This design was run with a modified .lib file in place of the original IHP SG13G2 PDK's. Gate delays, capacitances and power were changed (see the excerpt below), so these are not the results of the original IHP SG13G2. The PDK's .lef, .gds and wire RC files are unchanged.

File: src/rtl/csa_mul_pipe.sv
// Pipelined Baugh-Wooley carry-save array multiplier with a valid/ready handshake.
// Partial-product rows are folded into a sum/carry pair across PIPE registered stages.
module csa_mul_pipe #(
  parameter int WIDTH = 8,
  parameter int PIPE  = 2
) (
  input  logic               clk,
  input  logic               rst,
  input  logic               in_valid,
  output logic               in_ready,
  input  logic [WIDTH-1:0]   a,
  input  logic [WIDTH-1:0]   b,
  input  logic               is_signed,
  output logic               out_valid,
  input  logic               out_ready,
  output logic [2*WIDTH-1:0] p
);

  localparam int PW    = 2 * WIDTH;
  localparam int NROWS = WIDTH + 1;
  localparam int LAT   = PIPE + 2;

  if (WIDTH < 4 || WIDTH > 32 || PIPE < 1 || PIPE > WIDTH - 1 || LAT != PIPE + 2) begin : g_param_check
    $error("csa_mul_pipe: WIDTH must be 4..32 and PIPE 1..WIDTH-1");
  end

  // Row i < WIDTH is a & b[i]; in signed mode the cross terms with exactly one
  // sign bit are inverted. Row WIDTH carries the 2^W + 2^(2W-1) correction.
  function automatic logic [PW-1:0] pp_row(input logic [WIDTH-1:0] x,
                                           input logic [WIDTH-1:0] y,
                                           input logic sg, input int i);
    logic [PW-1:0] row;
    logic          bt;
    row = '0;
    if (i == WIDTH) begin
      if (sg) begin
        row[WIDTH] = 1'b1;
        row[PW-1]  = 1'b1;
      end
    end else begin
      for (int j = 0; j < WIDTH; j++) begin
        bt = x[j] & y[i];
        if (sg && ((j == WIDTH - 1) != (i == WIDTH - 1))) bt = ~bt;
        row[i+j] = bt;
      end
    end
    return row;
  endfunction

  function automatic logic [2*PW-1:0] csa3(input logic [PW-1:0] x, y, z);
    logic [PW-1:0] sum, cy;
    sum = x ^ y ^ z;
    cy  = ((x & y) | (x & z) | (y & z)) << 1;
    return {sum, cy};
  endfunction

  function automatic logic [2*PW-1:0] reduce(input logic [PW-1:0] s, c,
                                             input logic [WIDTH-1:0] x, y,
                                             input logic sg, input int r0, r1);
    logic [2*PW-1:0] sc;
    sc = {s, c};
    for (int r = r0; r < r1; r++)
      sc = csa3(sc[2*PW-1:PW], sc[PW-1:0], pp_row(x, y, sg, r));
    return sc;
  endfunction

  logic                 en;
  logic [PIPE:0]        vld_p;
  logic [WIDTH-1:0]     a_p [PIPE];
  logic [WIDTH-1:0]     b_p [PIPE];
  logic [PIPE-1:0]      sg_p;
  logic [PW-1:0]        s_p [PIPE];
  logic [PW-1:0]        c_p [PIPE];
  logic [PW-1:0]        s_nxt [PIPE];
  logic [PW-1:0]        c_nxt [PIPE];

  assign en       = !out_valid || out_ready;
  assign in_ready = en;

  // Reduction stage k folds its share of rows into the sum/carry from stage k-1
  for (genvar k = 0; k < PIPE; k++) begin : g_stage
    localparam int R0 = (k * NROWS) / PIPE;
    localparam int R1 = ((k + 1) * NROWS) / PIPE;
    if (k == 0) begin : g_head
      assign {s_nxt[k], c_nxt[k]} = reduce('0, '0, a_p[k], b_p[k], sg_p[k], R0, R1);
    end else begin : g_tail
      assign {s_nxt[k], c_nxt[k]} = reduce(s_p[k-1], c_p[k-1], a_p[k], b_p[k], sg_p[k], R0, R1);
    end
  end

  // Control and output stage: valid bits, out_valid, p
  always_ff @(posedge clk or posedge rst) begin
    if (rst) begin
      vld_p     <= '0;
      out_valid <= 1'b0;
      p         <= '0;
    end else if (en) begin
      vld_p     <= {vld_p[PIPE-1:0], in_valid};
      out_valid <= vld_p[PIPE];
      if (vld_p[PIPE]) p <= s_p[PIPE-1] + c_p[PIPE-1];
    end
  end

  // Input stage p0 and reduction stage registers
  always_ff @(posedge clk) begin
    if (en) begin
      a_p[0]  <= a;
      b_p[0]  <= b;
      sg_p[0] <= is_signed;
      for (int k = 0; k < PIPE - 1; k++) begin
        a_p[k+1]  <= a_p[k];
        b_p[k+1]  <= b_p[k];
        sg_p[k+1] <= sg_p[k];
      end
      for (int k = 0; k < PIPE; k++) begin
        s_p[k] <= s_nxt[k];
        c_p[k] <= c_nxt[k];
      end
    end
  end

endmodule
File: config.mk
export PLATFORM = ihp-sg13g2
export DESIGN_NAME = csa_mul_pipe
export DESIGN_NICKNAME = d
export VERILOG_FILES = /design/src/rtl/csa_mul_pipe.sv
export SDC_FILE = /design/constraint.sdc
export NUM_CORES = 1
export LEC_CHECK = 0
export BUFFER_PORTS_ARGS = -buffer_cell sg13g2_buf_2
export CAP_MARGIN = 10
export CELL_PAD_IN_SITES_DETAIL_PLACEMENT = 0
export CELL_PAD_IN_SITES_GLOBAL_PLACEMENT = 2
export CORE_ASPECT_RATIO = 0.8
export CORE_MARGIN = 22
export CORE_UTILIZATION = 37
export CTS_CLUSTER_DIAMETER = 30
export DETAILED_ROUTE_END_ITERATION = 8
export LIB_FILES = /design/modified/sg13g2_stdcell_typ_1p20V_25C.lib
export PLACE_DENSITY = 0.82
export RECOVER_POWER = 25
export SYNTH_ARGS = -nofsm -noshare
export SYNTH_HDL_FRONTEND = slang
export SYNTH_SLANG_ARGS = --single-unit
File: constraint.sdc
create_clock -name clk -period 1.65 [get_ports clk]
set_input_delay 0.0825 -clock clk [delete_from_list [all_inputs] [get_ports clk]]
set_output_delay 0.0825 -clock clk [all_outputs]
set_load 0.005 [all_outputs]
File: ihp-sg13g2_excerpts/config.mk
# From ihp-sg13g2/config.mk (excerpt)
# A value set with ?= is a default, which the design's own settings replace.
export DONT_USE_CELLS += \
sg13g2_lgcp_1 \
sg13g2_sighold \
sg13g2_slgcp_1 \
sg13g2_dfrbp_2
export IO_PLACER_V ?= Metal2
export IO_PLACER_H ?= Metal3
export CORE_MARGIN ?= 17.5
export PLACE_DENSITY ?= 0.65
export MIN_ROUTING_LAYER    ?= Metal2
export MAX_ROUTING_LAYER    ?= Metal5
File: ihp-sg13g2_excerpts/tech.lef
# From ihp-sg13g2/lef/sg13g2_tech.lef (excerpt)
LAYER Metal1
  TYPE ROUTING ;
  DIRECTION HORIZONTAL ;
  PITCH 0.42 ;
  WIDTH 0.16 ;
END Metal1
LAYER Metal2
  TYPE ROUTING ;
  DIRECTION VERTICAL ;
  PITCH 0.48 ;
  WIDTH 0.20 ;
END Metal2
LAYER Metal3
  TYPE ROUTING ;
  DIRECTION HORIZONTAL ;
  PITCH 0.42 ;
  WIDTH 0.20 ;
END Metal3
LAYER Metal4
  TYPE ROUTING ;
  DIRECTION VERTICAL ;
  PITCH 0.48 ;
  WIDTH 0.20 ;
END Metal4
LAYER Metal5
  TYPE ROUTING ;
  DIRECTION HORIZONTAL ;
  PITCH 0.42 ;
  WIDTH 0.20 ;
END Metal5
# From ihp-sg13g2/lef/sg13g2_stdcell.lef (excerpt)
SITE CoreSite
  CLASS CORE ;
  SIZE 0.48 BY 3.78 ;
END CoreSite
File: ihp-sg13g2_excerpts/setRC.tcl
# From ihp-sg13g2/setRC.tcl (excerpt)
# Resistance in kohm and capacitance in pF, per um of wire. Final timing uses extracted values instead.
set_layer_rc -layer Metal2 -resistance 2.53519E-03 -capacitance 1.69121E-04
set_layer_rc -layer Metal3 -resistance 1.54329E-03 -capacitance 1.82832E-04
set_layer_rc -layer Metal4 -resistance 6.31424E-04 -capacitance 1.66454E-04
set_layer_rc -layer Metal5 -resistance 6.84051E-04 -capacitance 8.57431E-05
set_wire_rc -signal -resistance 2.07259E-03 -capacitance 1.73072E-04
set_wire_rc -clock -resistance 2.48603E-03 -capacitance 1.44812E-04
File: ihp-sg13g2_excerpts/modified/cells.lib
/* modified .lib (not the original values) */
/* An excerpt, not the whole library; the values are the modified ones that the flow read. It holds,
   for a selection of cell families, the type with the most instances after synthesis of run 1. It
   also covers part of the worst setup path after synthesis of run 1. Delay tables are given for
   some arcs of that path, cut to the rows and columns near its slews and loads. Where several
   tables fit an arc's edges, the slowest sets its delay; tables that set no delay on this path are
   left out. Further tables are examples, with their first few index points only. Everything else is
   left out. */
/* /design/modified/sg13g2_stdcell_typ_1p20V_25C.lib (modified) */
library (sg13g2_stdcell_typ_1p20V_25C) {
  delay_model : table_lookup;
  capacitive_load_unit (1,pf);
  leakage_power_unit : "1pW";
  time_unit : "1ns";
  voltage_unit : "1V";
  nom_voltage : 1.2;
  power_lut_template (POWER_7x7ds1) {
    variable_1 : input_transition_time;
    variable_2 : total_output_net_capacitance;
  }
  lu_table_template (TIMING_DELAY_7x7ds1) {
    variable_1 : input_net_transition;
    variable_2 : total_output_net_capacitance;
  }
  power_lut_template (passive_POWER_7x1ds1) {
    variable_1 : input_transition_time;
  }
  cell (sg13g2_a21oi_1) {
    area : 9.072;
    cell_leakage_power : 49.2251;
    pin (Y) {
      direction : "output";
      function : "!((A1*A2)+B1)";
      timing () {
        related_pin : "A2";
        timing_sense : negative_unate;
        timing_type : combinational;
        cell_fall (TIMING_DELAY_7x7ds1) {
          index_1 ("0.0186, 0.0966");
          index_2 ("0.001, 0.0234");
          values ( \
            "0.0450382, 0.14239", \
            "0.074701, 0.18085" \
          );
        }
      }
    }
    pin (A1) {
      direction : "input";
      capacitance : 0.0037674;
      rise_capacitance : 0.0037324;
      fall_capacitance : 0.0038024;
    }
    pin (A2) {
      direction : "input";
      capacitance : 0.00381186;
      rise_capacitance : 0.00386977;
      fall_capacitance : 0.00375395;
    }
    pin (B1) {
      direction : "input";
      capacitance : 0.00359786;
      rise_capacitance : 0.003686;
      fall_capacitance : 0.00350974;
    }
  }
  cell (sg13g2_a21oi_2) {
    area : 14.5152;
    pin (Y) {
      direction : "output";
      function : "!((A1*A2)+B1)";
      timing () {
        related_pin : "A2";
        timing_sense : negative_unate;
        timing_type : combinational;
        cell_rise (TIMING_DELAY_7x7ds1) {
          index_1 ("0.174, 0.3294");
          index_2 ("0.001, 0.0468, 0.078");
          values ( \
            "0.0973712, 0.254092, 0.348215", \
            "0.118494, 0.304736, 0.40478" \
          );
        }
      }
    }
    pin (A1) {
      direction : "input";
      capacitance : 0.0072663;
      rise_capacitance : 0.00719764;
      fall_capacitance : 0.00733495;
    }
    pin (A2) {
      direction : "input";
      capacitance : 0.00760035;
      rise_capacitance : 0.0077142;
      fall_capacitance : 0.0074865;
    }
    pin (B1) {
      direction : "input";
      capacitance : 0.00705014;
      rise_capacitance : 0.00722706;
      fall_capacitance : 0.0068732;
    }
  }
  cell (sg13g2_and2_1) {
    area : 9.072;
    cell_leakage_power : 50.9157;
    pin (X) {
      direction : "output";
      function : "(A*B)";
      timing () {
        related_pin : "A";
        timing_sense : positive_unate;
        timing_type : combinational;
        cell_rise (TIMING_DELAY_7x7ds1) {
          index_1 ("0.0186, 0.0966");
          index_2 ("0.001, 0.0234");
          values ( \
            "0.0457453, 0.0932066", \
            "0.0679562, 0.116089" \
          );
        }
      }
    }
    pin (A) {
      direction : "input";
      capacitance : 0.00256799;
      rise_capacitance : 0.00256981;
      fall_capacitance : 0.00256615;
    }
    pin (B) {
      direction : "input";
      capacitance : 0.00256148;
      rise_capacitance : 0.00261539;
      fall_capacitance : 0.00250757;
    }
  }
  cell (sg13g2_buf_1) {
    area : 7.2576;
    cell_leakage_power : 65.087;
    pin (X) {
      direction : "output";
      function : "A";
    }
    pin (A) {
      direction : "input";
      capacitance : 0.00271607;
      rise_capacitance : 0.00275128;
      fall_capacitance : 0.00268086;
    }
  }
  cell (sg13g2_buf_8) {
    area : 23.5872;
    pin (X) {
      direction : "output";
      function : "A";
      timing () {
        related_pin : "A";
        timing_sense : positive_unate;
        timing_type : combinational;
        cell_rise (TIMING_DELAY_7x7ds1) {
          index_1 ("0.0186, 0.0966");
          index_2 ("0.001, 0.1872, 0.312");
          values ( \
            "0.0692793, 0.159602, 0.213997", \
            "0.116161, 0.207942, 0.262152" \
          );
        }
      }
    }
    pin (A) {
      direction : "input";
      capacitance : 0.0102789;
      rise_capacitance : 0.0104506;
      fall_capacitance : 0.0101073;
    }
  }
  cell (sg13g2_dfrbpq_1) {
    area : 48.9888;
    cell_leakage_power : 342.046;
    pin (Q) {
      direction : "output";
      function : "IQ";
      timing () {
        related_pin : "CLK";
        timing_sense : non_unate;
        timing_type : rising_edge;
        cell_rise (TIMING_DELAY_7x7ds1) {
          index_1 ("0.0186, 0.0966");
          index_2 ("0.001, 0.0234");
          values ( \
            "0.112545, 0.15952", \
            "0.139596, 0.186985" \
          );
        }
      }
    }
    pin (CLK) {
      direction : "input";
      capacitance : 0.00307434;
      rise_capacitance : 0.00329598;
      fall_capacitance : 0.00281577;
      internal_power () {
        rise_power (passive_POWER_7x1ds1) {
          index_1 ("0.0186, 0.0966, 0.174");
          values ( \
            "0.00894791, 0.00863501, 0.00865639" \
          );
        }
      }
    }
    pin (D) {
      direction : "input";
      capacitance : 0.00157578;
      rise_capacitance : 0.00156458;
      fall_capacitance : 0.00158699;
    }
    pin (RESET_B) {
      direction : "input";
      capacitance : 0.00564619;
      rise_capacitance : 0.00565721;
      fall_capacitance : 0.005637;
    }
    ff (IQ,IQN) {
      clear : "RESET_B'";
      clocked_on : "CLK";
      next_state : "D";
    }
  }
  cell (sg13g2_inv_1) {
    area : 5.4432;
    cell_leakage_power : 39.692;
    pin (Y) {
      direction : "output";
      function : "!(A)";
      timing () {
        related_pin : "A";
        timing_sense : negative_unate;
        timing_type : combinational;
        cell_rise (TIMING_DELAY_7x7ds1) {
          index_1 ("0.0186, 0.0966, 0.174");
          index_2 ("0.001, 0.0234");
          values ( \
            "0.0168631, 0.0696155", \
            "0.0326634, 0.104451", \
            "0.0405566, 0.132045" \
          );
        }
      }
    }
    pin (A) {
      direction : "input";
      capacitance : 0.00346961;
      rise_capacitance : 0.00353223;
      fall_capacitance : 0.00340701;
    }
  }
  cell (sg13g2_mux2_1) {
    area : 18.144;
    cell_leakage_power : 110.853;
    pin (X) {
      direction : "output";
      function : "(!S*A0)+(S*A1)";
      timing () {
        related_pin : "A0";
        timing_sense : positive_unate;
        timing_type : combinational;
        cell_rise (TIMING_DELAY_7x7ds1) {
          index_1 ("0.0186, 0.0966, 0.174");
          index_2 ("0.001, 0.0234");
          values ( \
            "0.0839835, 0.159055", \
            "0.121735, 0.19716", \
            "0.147425, 0.2238" \
          );
        }
      }
    }
    pin (A0) {
      direction : "input";
      capacitance : 0.00264152;
      rise_capacitance : 0.00268186;
      fall_capacitance : 0.00260118;
    }
    pin (A1) {
      direction : "input";
      capacitance : 0.00274038;
      rise_capacitance : 0.00278056;
      fall_capacitance : 0.0027002;
    }
    pin (S) {
      direction : "input";
      capacitance : 0.00479779;
      rise_capacitance : 0.00484176;
      fall_capacitance : 0.00475383;
    }
  }
  cell (sg13g2_nand2_1) {
    area : 7.2576;
    cell_leakage_power : 32.4982;
    pin (Y) {
      direction : "output";
      function : "!(A*B)";
    }
    pin (A) {
      direction : "input";
      capacitance : 0.0032611;
      rise_capacitance : 0.00330823;
      fall_capacitance : 0.00321397;
    }
    pin (B) {
      direction : "input";
      capacitance : 0.00336528;
      rise_capacitance : 0.00349851;
      fall_capacitance : 0.00323203;
    }
  }
  cell (sg13g2_nand3_1) {
    area : 9.072;
    pin (Y) {
      direction : "output";
      function : "!(A*B*C)";
      timing () {
        related_pin : "B";
        timing_sense : negative_unate;
        timing_type : combinational;
        cell_fall (TIMING_DELAY_7x7ds1) {
          index_1 ("0.0186, 0.0966");
          index_2 ("0.001, 0.0234");
          values ( \
            "0.0522485, 0.18487", \
            "0.0777149, 0.218604" \
          );
        }
      }
    }
    pin (A) {
      direction : "input";
      capacitance : 0.00325414;
      rise_capacitance : 0.00329479;
      fall_capacitance : 0.00321349;
    }
    pin (B) {
      direction : "input";
      capacitance : 0.00340072;
      rise_capacitance : 0.00351985;
      fall_capacitance : 0.0032816;
    }
    pin (C) {
      direction : "input";
      capacitance : 0.00336646;
      rise_capacitance : 0.00350328;
      fall_capacitance : 0.00322964;
    }
  }
  cell (sg13g2_nor2_1) {
    area : 7.2576;
    cell_leakage_power : 43.1202;
    pin (Y) {
      direction : "output";
      function : "!(A+B)";
      timing () {
        related_pin : "A";
        timing_sense : negative_unate;
        timing_type : combinational;
        cell_rise (TIMING_DELAY_7x7ds1) {
          index_1 ("0.0186, 0.0966");
          index_2 ("0.001, 0.0234, 0.039");
          values ( \
            "0.0331388, 0.136604, 0.20753", \
            "0.0518324, 0.161192, 0.232356" \
          );
        }
      }
    }
    pin (A) {
      direction : "input";
      capacitance : 0.00273661;
      rise_capacitance : 0.00271096;
      fall_capacitance : 0.00276226;
    }
    pin (B) {
      direction : "input";
      capacitance : 0.00262715;
      rise_capacitance : 0.00269349;
      fall_capacitance : 0.00256081;
    }
  }
  cell (sg13g2_o21ai_1) {
    area : 9.072;
    cell_leakage_power : 88.648;
    pin (Y) {
      direction : "output";
      function : "!((A1+A2)*B1)";
      timing () {
        related_pin : "A2";
        timing_sense : negative_unate;
        timing_type : combinational;
        cell_rise (TIMING_DELAY_7x7ds1) {
          index_1 ("0.0186, 0.0966, 0.174, 0.3294");
          index_2 ("0.001, 0.0234");
          values ( \
            "0.0403538, 0.149291", \
            "0.0606492, 0.173874", \
            "0.074894, 0.197889", \
            "0.0954449, 0.242529" \
          );
        }
      }
      internal_power () {
        related_pin : "B1";
        rise_power (POWER_7x7ds1) {
          index_1 ("0.0186, 0.0966");
          index_2 ("0.001, 0.0234");
          values ( \
            "0.00141543, 0.00184466", \
            "0.00128725, 0.0016474" \
          );
        }
      }
    }
    pin (A1) {
      direction : "input";
      capacitance : 0.00293325;
      rise_capacitance : 0.00301384;
      fall_capacitance : 0.00285266;
    }
    pin (A2) {
      direction : "input";
      capacitance : 0.00290632;
      rise_capacitance : 0.00306896;
      fall_capacitance : 0.00274368;
    }
    pin (B1) {
      direction : "input";
      capacitance : 0.00279238;
      rise_capacitance : 0.00287067;
      fall_capacitance : 0.00271409;
    }
  }
  cell (sg13g2_or2_1) {
    area : 9.072;
    cell_leakage_power : 43.6601;
    pin (X) {
      direction : "output";
      function : "(A+B)";
      timing () {
        related_pin : "A";
        timing_sense : positive_unate;
        timing_type : combinational;
        cell_rise (TIMING_DELAY_7x7ds1) {
          index_1 ("0.0186, 0.0966");
          index_2 ("0.001, 0.0234, 0.039");
          values ( \
            "0.038893, 0.0844153, 0.114384", \
            "0.064536, 0.110419, 0.140425" \
          );
        }
      }
    }
    pin (A) {
      direction : "input";
      capacitance : 0.00246875;
      rise_capacitance : 0.0024593;
      fall_capacitance : 0.00247819;
    }
    pin (B) {
      direction : "input";
      capacitance : 0.00229712;
      rise_capacitance : 0.00234896;
      fall_capacitance : 0.00224527;
    }
  }
  cell (sg13g2_tiehi) {
    area : 7.2576;
    cell_leakage_power : 23.2264;
    pin (L_HI) {
      direction : "output";
      function : "1";
    }
  }
  cell (sg13g2_xnor2_1) {
    area : 14.5152;
    cell_leakage_power : 99.3312;
    pin (Y) {
      direction : "output";
      function : "!(A^B)";
      internal_power () {
        related_pin : "B";
        rise_power (POWER_7x7ds1) {
          index_1 ("0.0186, 0.0966, 0.174");
          index_2 ("0.001, 0.0234, 0.039");
          values ( \
            "0.00755693, 0.00752552, 0.00735407", \
            "0.0072366, 0.00738636, 0.00734997", \
            "0.0072419, 0.00739961, 0.00734737" \
          );
        }
      }
    }
    pin (A) {
      direction : "input";
      capacitance : 0.0069148;
      rise_capacitance : 0.00695563;
      fall_capacitance : 0.00687398;
    }
    pin (B) {
      direction : "input";
      capacitance : 0.00625862;
      rise_capacitance : 0.00628482;
      fall_capacitance : 0.00623242;
    }
  }
  cell (sg13g2_xor2_1) {
    area : 14.5152;
    pin (X) {
      direction : "output";
      function : "(A^B)";
      timing () {
        related_pin : "A";
        timing_sense : positive_unate;
        timing_type : combinational;
        when : "!B";
        cell_rise (TIMING_DELAY_7x7ds1) {
          index_1 ("0.0186, 0.0966, 0.174");
          index_2 ("0.001, 0.0234, 0.039");
          values ( \
            "0.0840474, 0.240599, 0.346426", \
            "0.127181, 0.28294, 0.38903", \
            "0.156326, 0.311345, 0.417227" \
          );
        }
      }
    }
    pin (A) {
      direction : "input";
      capacitance : 0.00706668;
      rise_capacitance : 0.00715079;
      fall_capacitance : 0.00698256;
    }
    pin (B) {
      direction : "input";
      capacitance : 0.0063168;
      rise_capacitance : 0.00641663;
      fall_capacitance : 0.00621697;
    }
  }
}
(results with the modified .lib)
Use of the excerpt's cells after synthesis of run 1

Cells by type:

| library cell                  | count | area (µm²) |
|---|---|---|
| nand2_1                       | 108   | 783.8 |
| o21ai_1                       | 98    | 889.1 |
| dfrbpq_1                      | 91    | 4,458.0 |
| xnor2_1                       | 69    | 1,001.5 |
| a21oi_1                       | 52    | 471.7 |
| buf_1                         | 48    | 348.4 |
| mux2_1                        | 40    | 725.8 |
| nor2_1                        | 39    | 283.0 |
| nand3_1                       | 27    | 244.9 |
| inv_1                         | 26    | 141.5 |
| xor2_1                        | 25    | 362.9 |
| and2_1                        | 25    | 226.8 |
| buf_8                         | 9     | 212.3 |
| or2_1                         | 8     | 72.6 |
| a21oi_2                       | 1     | 14.5 |
| tiehi                         | 1     | 7.3 |
| types not in the excerpt (18) | 121   | 1,354.6 |
| total                         | 788   | 11,598.7 |

Cell delays on the worst setup path before layout of run 1

No wires, ideal clock.

Kind: flip-flop to flip-flop
Launch clock arrival: 0.0000 ns

Arcs:

| library cell | pins   | transitions | input slew (ns) | fanout | output load (pF) | cell delay (ns) | output arrival (ns) |
|---|---|---|---|---|---|---|---|
| dfrbpq_1     | CLK->Q | rise->rise  | 0.0000          | 1      | 0.0104           | 0.1259          | 0.1259 |
| buf_8        | A->X   | rise->rise  | 0.0385          | 8      | 0.0305           | 0.0956          | 0.2214 |
| xor2_1       | A->X   | rise->rise  | 0.0365          | 2      | 0.0127           | 0.1756          | 0.3971 |
| xor2_1       | B->X   | rise->fall  | 0.1552          | 5      | 0.0177           | 0.2026          | 0.5997 |
| o21ai_1      | A2->Y  | fall->rise  | 0.1616          | 1      | 0.0035           | 0.0863          | 0.6860 |
| nand3_1      | B->Y   | rise->fall  | 0.0643          | 4      | 0.0203           | 0.1855          | 0.8715 |
| a21oi_2      | A2->Y  | fall->rise  | 0.1851          | 2      | 0.0103           | 0.1311          | 1.0026 |
| xor2_1       | B->X   | rise->rise  | 0.0864          | 1      | 0.0063           | 0.1554          | 1.1580 |
| xnor2_1      | B->Y   | rise->rise  | 0.1060          | 2      | 0.0097           | 0.1558          | 1.3138 |
| xor2_1       | A->X   | rise->rise  | 0.1402          | 1      | 0.0039           | 0.1635          | 1.4772 |
| a21oi_1      | A2->Y  | rise->fall  | 0.0816          | 1      | 0.0016           | 0.0717          | 1.5490 |

Arrival: 1.5490 ns
Required time: 1.5549 ns
Setup slack: 0.0060 ns

(results with the modified .lib)
==> results_dict.tcl, run 1 <==
set metrics [dict create \
    yosysTopAreaCellShare_pct 38.4 \
    maxUsedRoutingLayer "Metal4" \
    critPathMaxStageDelay_ns 0.32 \
    utilization_pct 45.9 \
    syn_area_sq_um 11600 \
    start_util_pct 37.8 \
    fin_setup_tns_ns -0.415 \
    layout_commonest_cell "buf_1" \
    slew_violations 0 \
    port_buffers 38 \
    ys_ff_latch 91 \
    setup.worst_path.class "register to register" \
    synth_comb_area_leader "simple AND/OR/NAND/NOR gates" \
    n_tap_cell 0 \
    synth_warnings 1 \
    die_h_um 202 \
    wl_um 20900 \
    clockBufferDepth 2 \
    cp_data_required_time_ns 1.98 \
    crit_chain "xor2_1 > xor2_1 > o21ai_1 > a21o_1 > nand2_2 > xnor2_1 > a221oi_1 > xor2_1 > a21oi_1" \
    die_area_sq_um 49000 \
    ioPinCount 39 \
    fin_crit_ns 1.77 \
    antenna_found_initial 0 \
    overflow 0 \
    ys_types 34 \
    violations "max-fanout violations, negative setup slack" \
    min_path_type "register to register" \
    cp-startpoint "s_p[0][10]" \
    cts.root.buffer_cell "buf_8" \
    drv_fanout 1 \
    cap_violations 0 \
    setup_viol 7 \
    dp_hpwl_um 16100 \
    track_usage_pct 5.78 \
    drive_gt1_share_pct 8.72 \
    avgSynthCellArea_sq_um 14.7 \
    layout_common_cells "126 x buf_1, 108 x nand2_1, 98 x o21ai_1" \
    status "complete, but fails checks" \
    hold_slack_ns 0.210 \
    min_from "p[10]" \
    yosysTopAreaCell "dfrbpq_1" \
    syn_inst 788 \
    drt-initial-drc-count 238 \
    synth_compound_area_share_pct 16.7 \
    crit_path_end_kind "register" \
    dieWidth_um 242 \
    period_share_pct 108 \
    drt-pass1-iter-count 4 \
    finalWeightedCongestion 0.494 \
    slowest_stage "a221oi_1" \
    wl_metal4_um 184 \
    worst-path-buf-inv 0 \
    critPathArrivalTime_ns 2.10 \
    nNetsFinal 1027 \
    clock_skew_ns 0.00964 \
    cts_tree "built" \
    grt_pass1_vias 5847 \
    cts_buffers 17 \
    r2r_start "s_p[0][10]" \
    grt_start_max_net_pins 17 \
    worst_pin_slew_ns 0.313 \
    fill_cells 1899 \
    rsz0062_at_grt "yes" \
    grt_pass1_wl_um 34400 \
    antenna_left 0 \
    synthSimpleGateAreaFrac_pct 20.0 \
    clock_latency_ns 0.42 \
    fmax_ghz 0.564 \
    viasPerCell 5.57 \
    wl_metal3_um 9660 \
    clkTransAtPathRegs_ns 0.04 \
    netlist_top_cells_area "dfrbpq_1 38%, xnor2_1 8.6%, o21ai_1 7.7%" \
    synth_xor_area_share_pct 11.8 \
    hold_viol_final 0 \
    synth-seq-area-share_pct 38.4 \
    vias 5620 \
    area_growth_pct 21.2 \
    cp_max_fo 4 \
    rows 41 \
    layout_setup_ws_ns -0.124 \
    post_drt_wl_per_cell_um 20.7 \
    relSlewSlack_pct 87.5 \
    start_kind "register" \
    drc_errors 0 \
    cpMostUsedCell "xor2_1" \
    core_sq_um 30600 \
    diodes 0 \
    synthMuxAreaShare_pct 6.26 \
    wl_metal2_um 11000 \
    clkSinkCount 91 \
    path_delay_family "XOR/XNOR gates" \
    synth_ff_type "dfrbpq_1" \
    htreeDepth 4 \
]
-- path summary, 6_finish.rpt --
path                                   end  slack [ns]  depth (start not counted)
worst max-delay path            s_p[0][28]       -0.12                          9
max in group asynchronous            p[12]        0.85                          4
min in group asynchronous             p[7]        0.41                          3
worst max register to register  s_p[0][28]       -0.12                          9
worst min-delay path                 p[10]        0.21                          2
worst min register to register       p[10]        0.21                          2
-- timing repair --
item                                   in CTS  in global routing
pin swaps                                  22                 31
endpoints found under the hold margin      23                  0
setup buffers                               9                  9
setup endpoints to repair                   9                 14
hold buffers                               20                  0
gates resized for setup                    10                  9
-- stage by stage --
stage               setup WS [ns]  instances  cell area, sq um
floorplan                 0.00595        858             12100
global placement           -0.218        952             12800
detailed placement         -0.174        952             12800
CTS                        -0.119       1003             14000
global route               -0.248       1009             14100
finish                     -0.124       1009             14100
-- kinds of logic after synthesis --
group | after synthesis
xor+xnor | 94
simple gates | 274
buf+inv | 91
other cells | 1
mux | 40
flops | 91
compound gates | 197
-- state kept, by name, indices dropped and copies added (netlist names) --
register,count
out_valid,1
c_p,14
s_p,27
sg_p,2
b_p,12
p,16
a_p,16
vld_p,3
-- worst register-to-register path, stage delays in order (launching register included) --
cell and delay, ns:
dfrbpq_2 0.14, xor2_1 0.20, xor2_1 0.24, o21ai_1 0.12, a21o_1 0.17, nand2_2 0.06, xnor2_1 0.15, a221oi_1 0.32
xor2_1 0.21, a21oi_1 0.08
-- synth_stat cells (8+ instances only) --
master	n
nor3_1	8
nand2_1	108
xor2_1	25
xnor2_1	69
inv_1	26
mux2_1	40
buf_1	48
nand4_1	14
and2_1	25
or2_1	8
a221oi_1	10
o21ai_1	98
buf_8	9
dfrbpq_1	91
nor2_1	39
a21o_1	15
a21oi_1	52
a22oi_1	21
nand3_1	27
nand2b_1	17
-- metal layers --
metal   global-route usage, %  up-vias
Metal3                   9.93       52
Metal2                   13.5     2451
Metal4                 0.0529        0
Metal1                      -     3117
Metal5                      0        -
-- layout make-up --
type | count | area [sq um] | area share, %
clock buffers | 22 | 795 | 5.65
inverters | 26 | 142 | 1.01
multi-input cells | 605 | 6390 | 45.4
flip-flops and latches | 91 | 4470 | 31.8
tie cells | 71 | 515 | 3.67
repair buffers | 194 | 1750 | 12.5
Power of run 1 is not shown: default switching activity piles up to over one toggle a cycle in this logic, so the estimate is an artifact.
==> run 2, diff against run 1 <==
--- a/config.mk
+++ b/config.mk
@@ -5,13 +5,14 @@
 export SDC_FILE = /design/constraint.sdc
 export NUM_CORES = 1
 export LEC_CHECK = 0
+export ABC_AREA = 1
 export BUFFER_PORTS_ARGS = -buffer_cell sg13g2_buf_2
 export CAP_MARGIN = 10
 export CELL_PAD_IN_SITES_DETAIL_PLACEMENT = 0
 export CELL_PAD_IN_SITES_GLOBAL_PLACEMENT = 2
 export CORE_ASPECT_RATIO = 0.8
 export CORE_MARGIN = 22
-export CORE_UTILIZATION = 37
+export CORE_UTILIZATION = 36
 export CTS_CLUSTER_DIAMETER = 30
 export DETAILED_ROUTE_END_ITERATION = 8
 export LIB_FILES = /design/modified/sg13g2_stdcell_typ_1p20V_25C.lib
(results with the modified .lib)
==> run 2 against run 1 <==
Effect of this change:
- the flow finishes with violations (max-fanout violations)
- hold slack lost 0.18 ns
- critical path type is now register to output port
- first-iteration DRC count down 56%
- synthesized cell count fell by 2.8%
- routed wire length decreased by 20%
- clock skew is 0.0078 ns higher
- fmax increased by 28%
- critical path depth shrank 4
- highest routed layer unchanged
- sequential share of layout area increased by 3.9 points
- core utilization is 2.7 points lower
==> results_dict.tcl, run 2 <==
set metrics [dict create \
    status "complete, but fails checks" \
    violations "max-fanout violations" \
    drv_fanout 1 \
    synth.top_cells.by_count "115 x nor2_1, 109 x nand2_1, 104 x o21ai_1" \
    hold_viol_final 0 \
    clkTransAtPathRegs_ns 0.04 \
    yosysTopAreaCell "dfrbpq_1" \
    drt-pass1-iter-count 4 \
    finalWeightedCongestion 0.484 \
    setup_viol 0 \
    antenna_found_initial 0 \
    cpMostUsedCell "buf_2" \
    crit_chain "nor2b_1 > inv_1 > buf_1 > buf_2 > buf_2" \
    die_h_um 198 \
    layout_commonest_cell "nor2_1" \
    cts.root.buffer_cell "buf_8" \
    grt_start_max_net_pins 17 \
    dp_hpwl_um 13600 \
    grt_pass1_wl_um 26900 \
    die_area_sq_um 46600 \
    drt-initial-drc-count 104 \
    vias 4696 \
    post_drt_wl_per_cell_um 18.0 \
    clock_latency_ns 0.42 \
    clockBufferDepth 2 \
    avgSynthCellArea_sq_um 13.9 \
    multiInputGateArea_sq_um 5460 \
    slowest_stage "buf_1" \
    ys_types 31 \
    setup.worst_path.class "register to output port" \
    area_growth_pct 17.7 \
    port_buffers 38 \
    period_share_pct 84.1 \
    synth_warnings 1 \
    fill_cells 1825 \
    relSlewSlack_pct 87.0 \
    cp_max_fo 7 \
    clock_skew_ns 0.0175 \
    core_sq_um 29000 \
    layout_common_cells "115 x nor2_1, 109 x nand2_1, 104 x o21ai_1" \
    rsz0062_at_grt "no" \
    ioPinCount 39 \
    viasPerCell 5.10 \
    largest_register_ffs 27 \
    critPathArrivalTime_ns 1.31 \
    track_usage_pct 4.93 \
    worst_pin_slew_ns 0.327 \
    synth-seq-area-share_pct 42.0 \
    overflow 0 \
    fin_crit_ns 1.39 \
    min_path_type "primary input to register" \
    cts_setup_buffers 0 \
    synth_ff_type "dfrbpq_1" \
    cts_tree "built" \
    yosysTopAreaCellShare_pct 42.0 \
    htreeDepth 4 \
    syn_inst 766 \
    fin_setup_tns_ns 0 \
    grt_pass1_vias 4920 \
    slew_violations 0 \
    clkSinkCount 91 \
    drive_gt1_share_pct 14.2 \
    ys_ff_latch 91 \
    nNetsFinal 939 \
    syn_area_sq_um 10600 \
    cap_violations 0 \
    wl_um 16600 \
    start_kind "register" \
    crit_path_end_kind "output port" \
    reg_top3 "s_p (27), a_p (16), p (16)" \
    synth_most_common_cell "nor2_1" \
    regArea_sq_um 4460 \
    antenna_left 0 \
    rows 40 \
    start_util_pct 36.7 \
    n_tap_cell 0 \
    drc_errors 0 \
    regMostFlops "s_p" \
    critPathMaxStageDelay_ns 0.19 \
    fmax_ghz 0.721 \
    cts_buffers 17 \
    netlist_top_cells_area "dfrbpq_1 42%, o21ai_1 8.9%, nor2_1 7.9%" \
    cp_data_required_time_ns 1.57 \
    diodes 0 \
    dieWidth_um 236 \
]
## run 2: cell count changes after synthesis, sizes merged, moves of 15 or more
cell	before	now
a22oi	21	6
inv	26	71
a21oi	53	20
nor2	39	160
nor2b	8	41
nor3	9	29
nand3	27	0
xor2	25	7
xnor2	69	40
mux2	40	13
buf	65	26
## run 2: per-stage QoR
step	setup slack, ns	hold WS [ns]	std cells	area [sq um]	util (%)
floorplan	0.582	0.157	836	11100	-
global placement	0.414	0.205	880	11400	39.4
detailed placement	0.398	0.205	880	11400	39.4
CTS	0.116	0.0237	921	12500	43.2
global route	0.0520	0.0459	921	12500	43.1
finish	0.262	0.0292	921	12500	43.1
## run 2: what timing repair did
action	4_1_cts	5_1_grt
hold buffers	19	0
endpoints found under the setup margin	0	1
hold endpoints to repair	23	0
resized for setup	0	1
## run 2: path summary, 6_finish.rpt
path                       slack [ns]  cells past startpoint    endpoint  startpoint
max                              0.26                      5    in_ready   out_valid
min                              0.03                      5  s_p[0][17]   out_ready
max reg2reg                      0.40                     15  c_p[0][24]  b_p[0][12]
min reg2reg                      0.21                      2  b_p[0][12]   b_p[0][4]
max in group asynchronous        0.86                      4       p[14]         rst
min in group asynchronous        0.43                      3        p[8]         rst
## run 2: critical path: cells and delay by family, from the launching register on
kind | cells | cell delay [ns]
AND/OR/NAND/NOR | 1 | 0.13
flip-flops | 1 | 0.13
buffers and inverters | 4 | 0.62
## run 2: final cells by class
cell class / count / area share, %
timing repair buffer: 89 / 6.96
sequential: 91 / 35.7
inverter: 71 / 3.20
tie: 71 / 4.12
clock buffer: 22 / 6.36
multi-input combinational: 577 / 43.7
## run 2: routing by layer
layer	GRT usage (%)	part of all wire, %	vias to the layer above	routed length, um
Metal1	-	-	2731	-
Metal4	0	0.30	0	49
Metal2	10.4	50	1950	8280
Metal5	0	0	-	0
Metal3	9.40	50	15	8280
## run 2: kinds of logic after synthesis
| family | Yosys count | synth area share, % |
|---|---|---|
| AO/OA/AOI/OAI | 131 | 11.4 |
| XOR/XNOR | 47 | 6.43 |
| buffers and inverters | 97 | 6.56 |
| flip-flops | 91 | 42.0 |
| multiplexers | 13 | 2.22 |
| other | 1 | 0.0684 |
| AND/OR/NAND/NOR | 386 | 31.4 |
Power of run 2 is left out for the same reason.
==> run 3, diff against run 2 <==
--- a/config.mk
+++ b/config.mk
@@ -5,14 +5,14 @@
 export SDC_FILE = /design/constraint.sdc
 export NUM_CORES = 1
 export LEC_CHECK = 0
-export ABC_AREA = 1
+export ABC_AREA = 0
 export BUFFER_PORTS_ARGS = -buffer_cell sg13g2_buf_2
 export CAP_MARGIN = 10
 export CELL_PAD_IN_SITES_DETAIL_PLACEMENT = 0
 export CELL_PAD_IN_SITES_GLOBAL_PLACEMENT = 2
 export CORE_ASPECT_RATIO = 0.8
 export CORE_MARGIN = 22
-export CORE_UTILIZATION = 36
+export CORE_UTILIZATION = 39
 export CTS_CLUSTER_DIAMETER = 30
 export DETAILED_ROUTE_END_ITERATION = 8
 export LIB_FILES = /design/modified/sg13g2_stdcell_typ_1p20V_25C.lib
==> constraint.sdc (replaced) <==
create_clock -name clk -period 1.3 [get_ports clk]
set_input_delay 0.065 -clock clk [delete_from_list [all_inputs] [get_ports clk]]
set_output_delay 0.065 -clock clk [all_outputs]
set_load 0.005 [all_outputs]
(results with the modified .lib)
==> run 3 against run 2 <==
Effect of this change:
- the flow finishes with violations (max-fanout violations, negative setup slack)
- die area increased by 0.67%
- clock skew is 0.010 ns higher
- cell area increased by 18%
- sequential share of layout area fell by 5.3 points
- highest routed layer is now Metal5
==> results_dict.tcl, run 3 (synthesis results as in run 1) <==
set metrics [dict create \
    critPathArrivalTime_ns 2.10 \
    grt_start_max_net_pins 17 \
    clock_skew_ns 0.0279 \
    track_usage_pct 6.76 \
    crit_path_end_kind "register" \
    area_growth_pct 27.1 \
    slew_violations 0 \
    whs_endpoint "b_p[0][13]" \
    start_util_pct 39.9 \
    drt-initial-drc-count 330 \
    cp_max_fo 4 \
    status "complete, but fails checks" \
    regArea_sq_um 4470 \
    largest_register_ffs 27 \
    wl_metal3_um 9770 \
    ioPinCount 39 \
    port_buffers 38 \
    post_drt_wl_per_cell_um 21.6 \
    fill_cells 1719 \
    cp_data_required_time_ns 1.65 \
    layout_commonest_cell "buf_1" \
    drt-pass1-iter-count 5 \
    clkSinkCount 91 \
    drive_gt1_share_pct 11.7 \
    core_sq_um 29100 \
    relSlewSlack_pct 87.1 \
    finalWeightedCongestion 0.491 \
    period_share_pct 135 \
    utilization_pct 50.6 \
    rsz0062_at_grt "yes" \
    regMostFlops "s_p" \
    setup.worst_path.class "register to register" \
    wl_metal4_um 602 \
    clkTransAtPathRegs_ns 0.04 \
    place_inst 998 \
    overflow 0 \
    fmax_ghz 0.570 \
    reg_top3 "s_p (27), a_p (16), p (16)" \
    viasPerCell 5.69 \
    cap_violations 0 \
    setup_viol 16 \
    wl_metal2_um 12500 \
    antenna_found_initial 0 \
    worst_pin_slew_ns 0.324 \
    die_area_sq_um 46900 \
    grt_pass1_vias 6178 \
    r2r_start "s_p[0][10]" \
    layout_common_cells "160 x buf_1, 102 x nand2_1, 98 x o21ai_1" \
    min_path_type "register to register" \
    cts_tree "built" \
    clock_latency_ns 0.43 \
    layout_setup_ws_ns -0.454 \
    dieWidth_um 237 \
    wl_um 22900 \
    start_kind "register" \
    clockBufferDepth 2 \
    cts_buffers 17 \
    r2r_cells 9 \
    diodes 0 \
    rows 40 \
    hold_viol_final 0 \
    die_h_um 198 \
    reg2reg_to "s_p[0][28]" \
    dp_hpwl_um 17800 \
    nNetsFinal 1078 \
    dp_slack_ns -0.549 \
    min_from "b_p[0][5]" \
    violations "max-fanout violations, negative setup slack" \
    r2r_slack_ns -0.45 \
    grt_pass1_wl_um 37700 \
    vias 6033 \
    cts.root.buffer_cell "buf_8" \
    drc_errors 0 \
    htreeDepth 4 \
    whs_path_depth 2 \
    final_cell_count_no_fill 1060 \
    multiInputGateArea_sq_um 6460 \
    fin_crit_ns 1.75 \
    n_tap_cell 0 \
    antenna_left 0 \
    drv_fanout 1 \
]
==> run 3: changes by cell type in the layout (fill, tap and decap cells not counted), sizes merged, moves of 27 or more <==
cell,previous run,this run
mux2,13,40
nor2b,41,8
xnor2,40,69
nand3,0,27
a21oi,20,53
buf,92,247
nor2,160,39
inv,71,26
==> run 3: critical path, cell delays in order (launching register included) <==
cell and delay (ns):
dfrbpq_2 0.14, xor2_1 0.19, xor2_1 0.25, nand2_2 0.09, nand3_1 0.20, a21oi_2 0.12
xor2_1 0.18, xnor2_1 0.21, xor2_1 0.20, a21oi_1 0.09
==> run 3: layer usage <==
layer	up-vias	part of all wire (%)	global-route usage (%)
Metal5	-	0.013	0
Metal4	2	2.6	0.0844
Metal3	144	43	10.7
Metal2	2667	55	16.9
Metal1	3220	-	-
==> run 3: stage by stage <==
step	hold slack (ns)	TNS, ns	cell area (sq um)
2_1_floorplan	0.136	-2.90	12200
3_3_place_gp	0.200	-5.40	13300
3_5_place_dp	0.203	-6.52	13300
4_1_cts	0.195	-5.46	14600
5_1_grt	0.146	-7.95	14700
6_report	0.189	-5.65	14700
==> run 3: timing repair <==
item,in CTS,in global routing
pin swaps,47,33
hold buffers,20,0
resized for setup,27,21
setup endpoints to repair,21,31
setup buffers,17,5
endpoints found under the hold margin,23,0
==> run 3: worst max path at each step <==
stage                           from    endpoint  cells past startpoint
after floorplan            c_p[0][9]  s_p[0][28]                     10
after global placement    b_p[0][12]  s_p[0][24]                     10
after detailed placement  b_p[0][12]  s_p[0][24]                     10
after CTS                 s_p[0][10]  s_p[0][26]                      8
after global routing      s_p[0][10]  c_p[0][25]                      9
final                     s_p[0][10]  s_p[0][28]                      9
==> run 3: final cells by class <==
type / instances / area share, %
Multi-Input combinational cell: 605 / 43.8
Sequential cell: 91 / 30.3
Timing Repair Buffer: 245 / 16.0
Clock buffer: 22 / 5.39
Tie cell: 71 / 3.50
Inverter: 26 / 0.985
Power of run 3 is left out for the same reason.
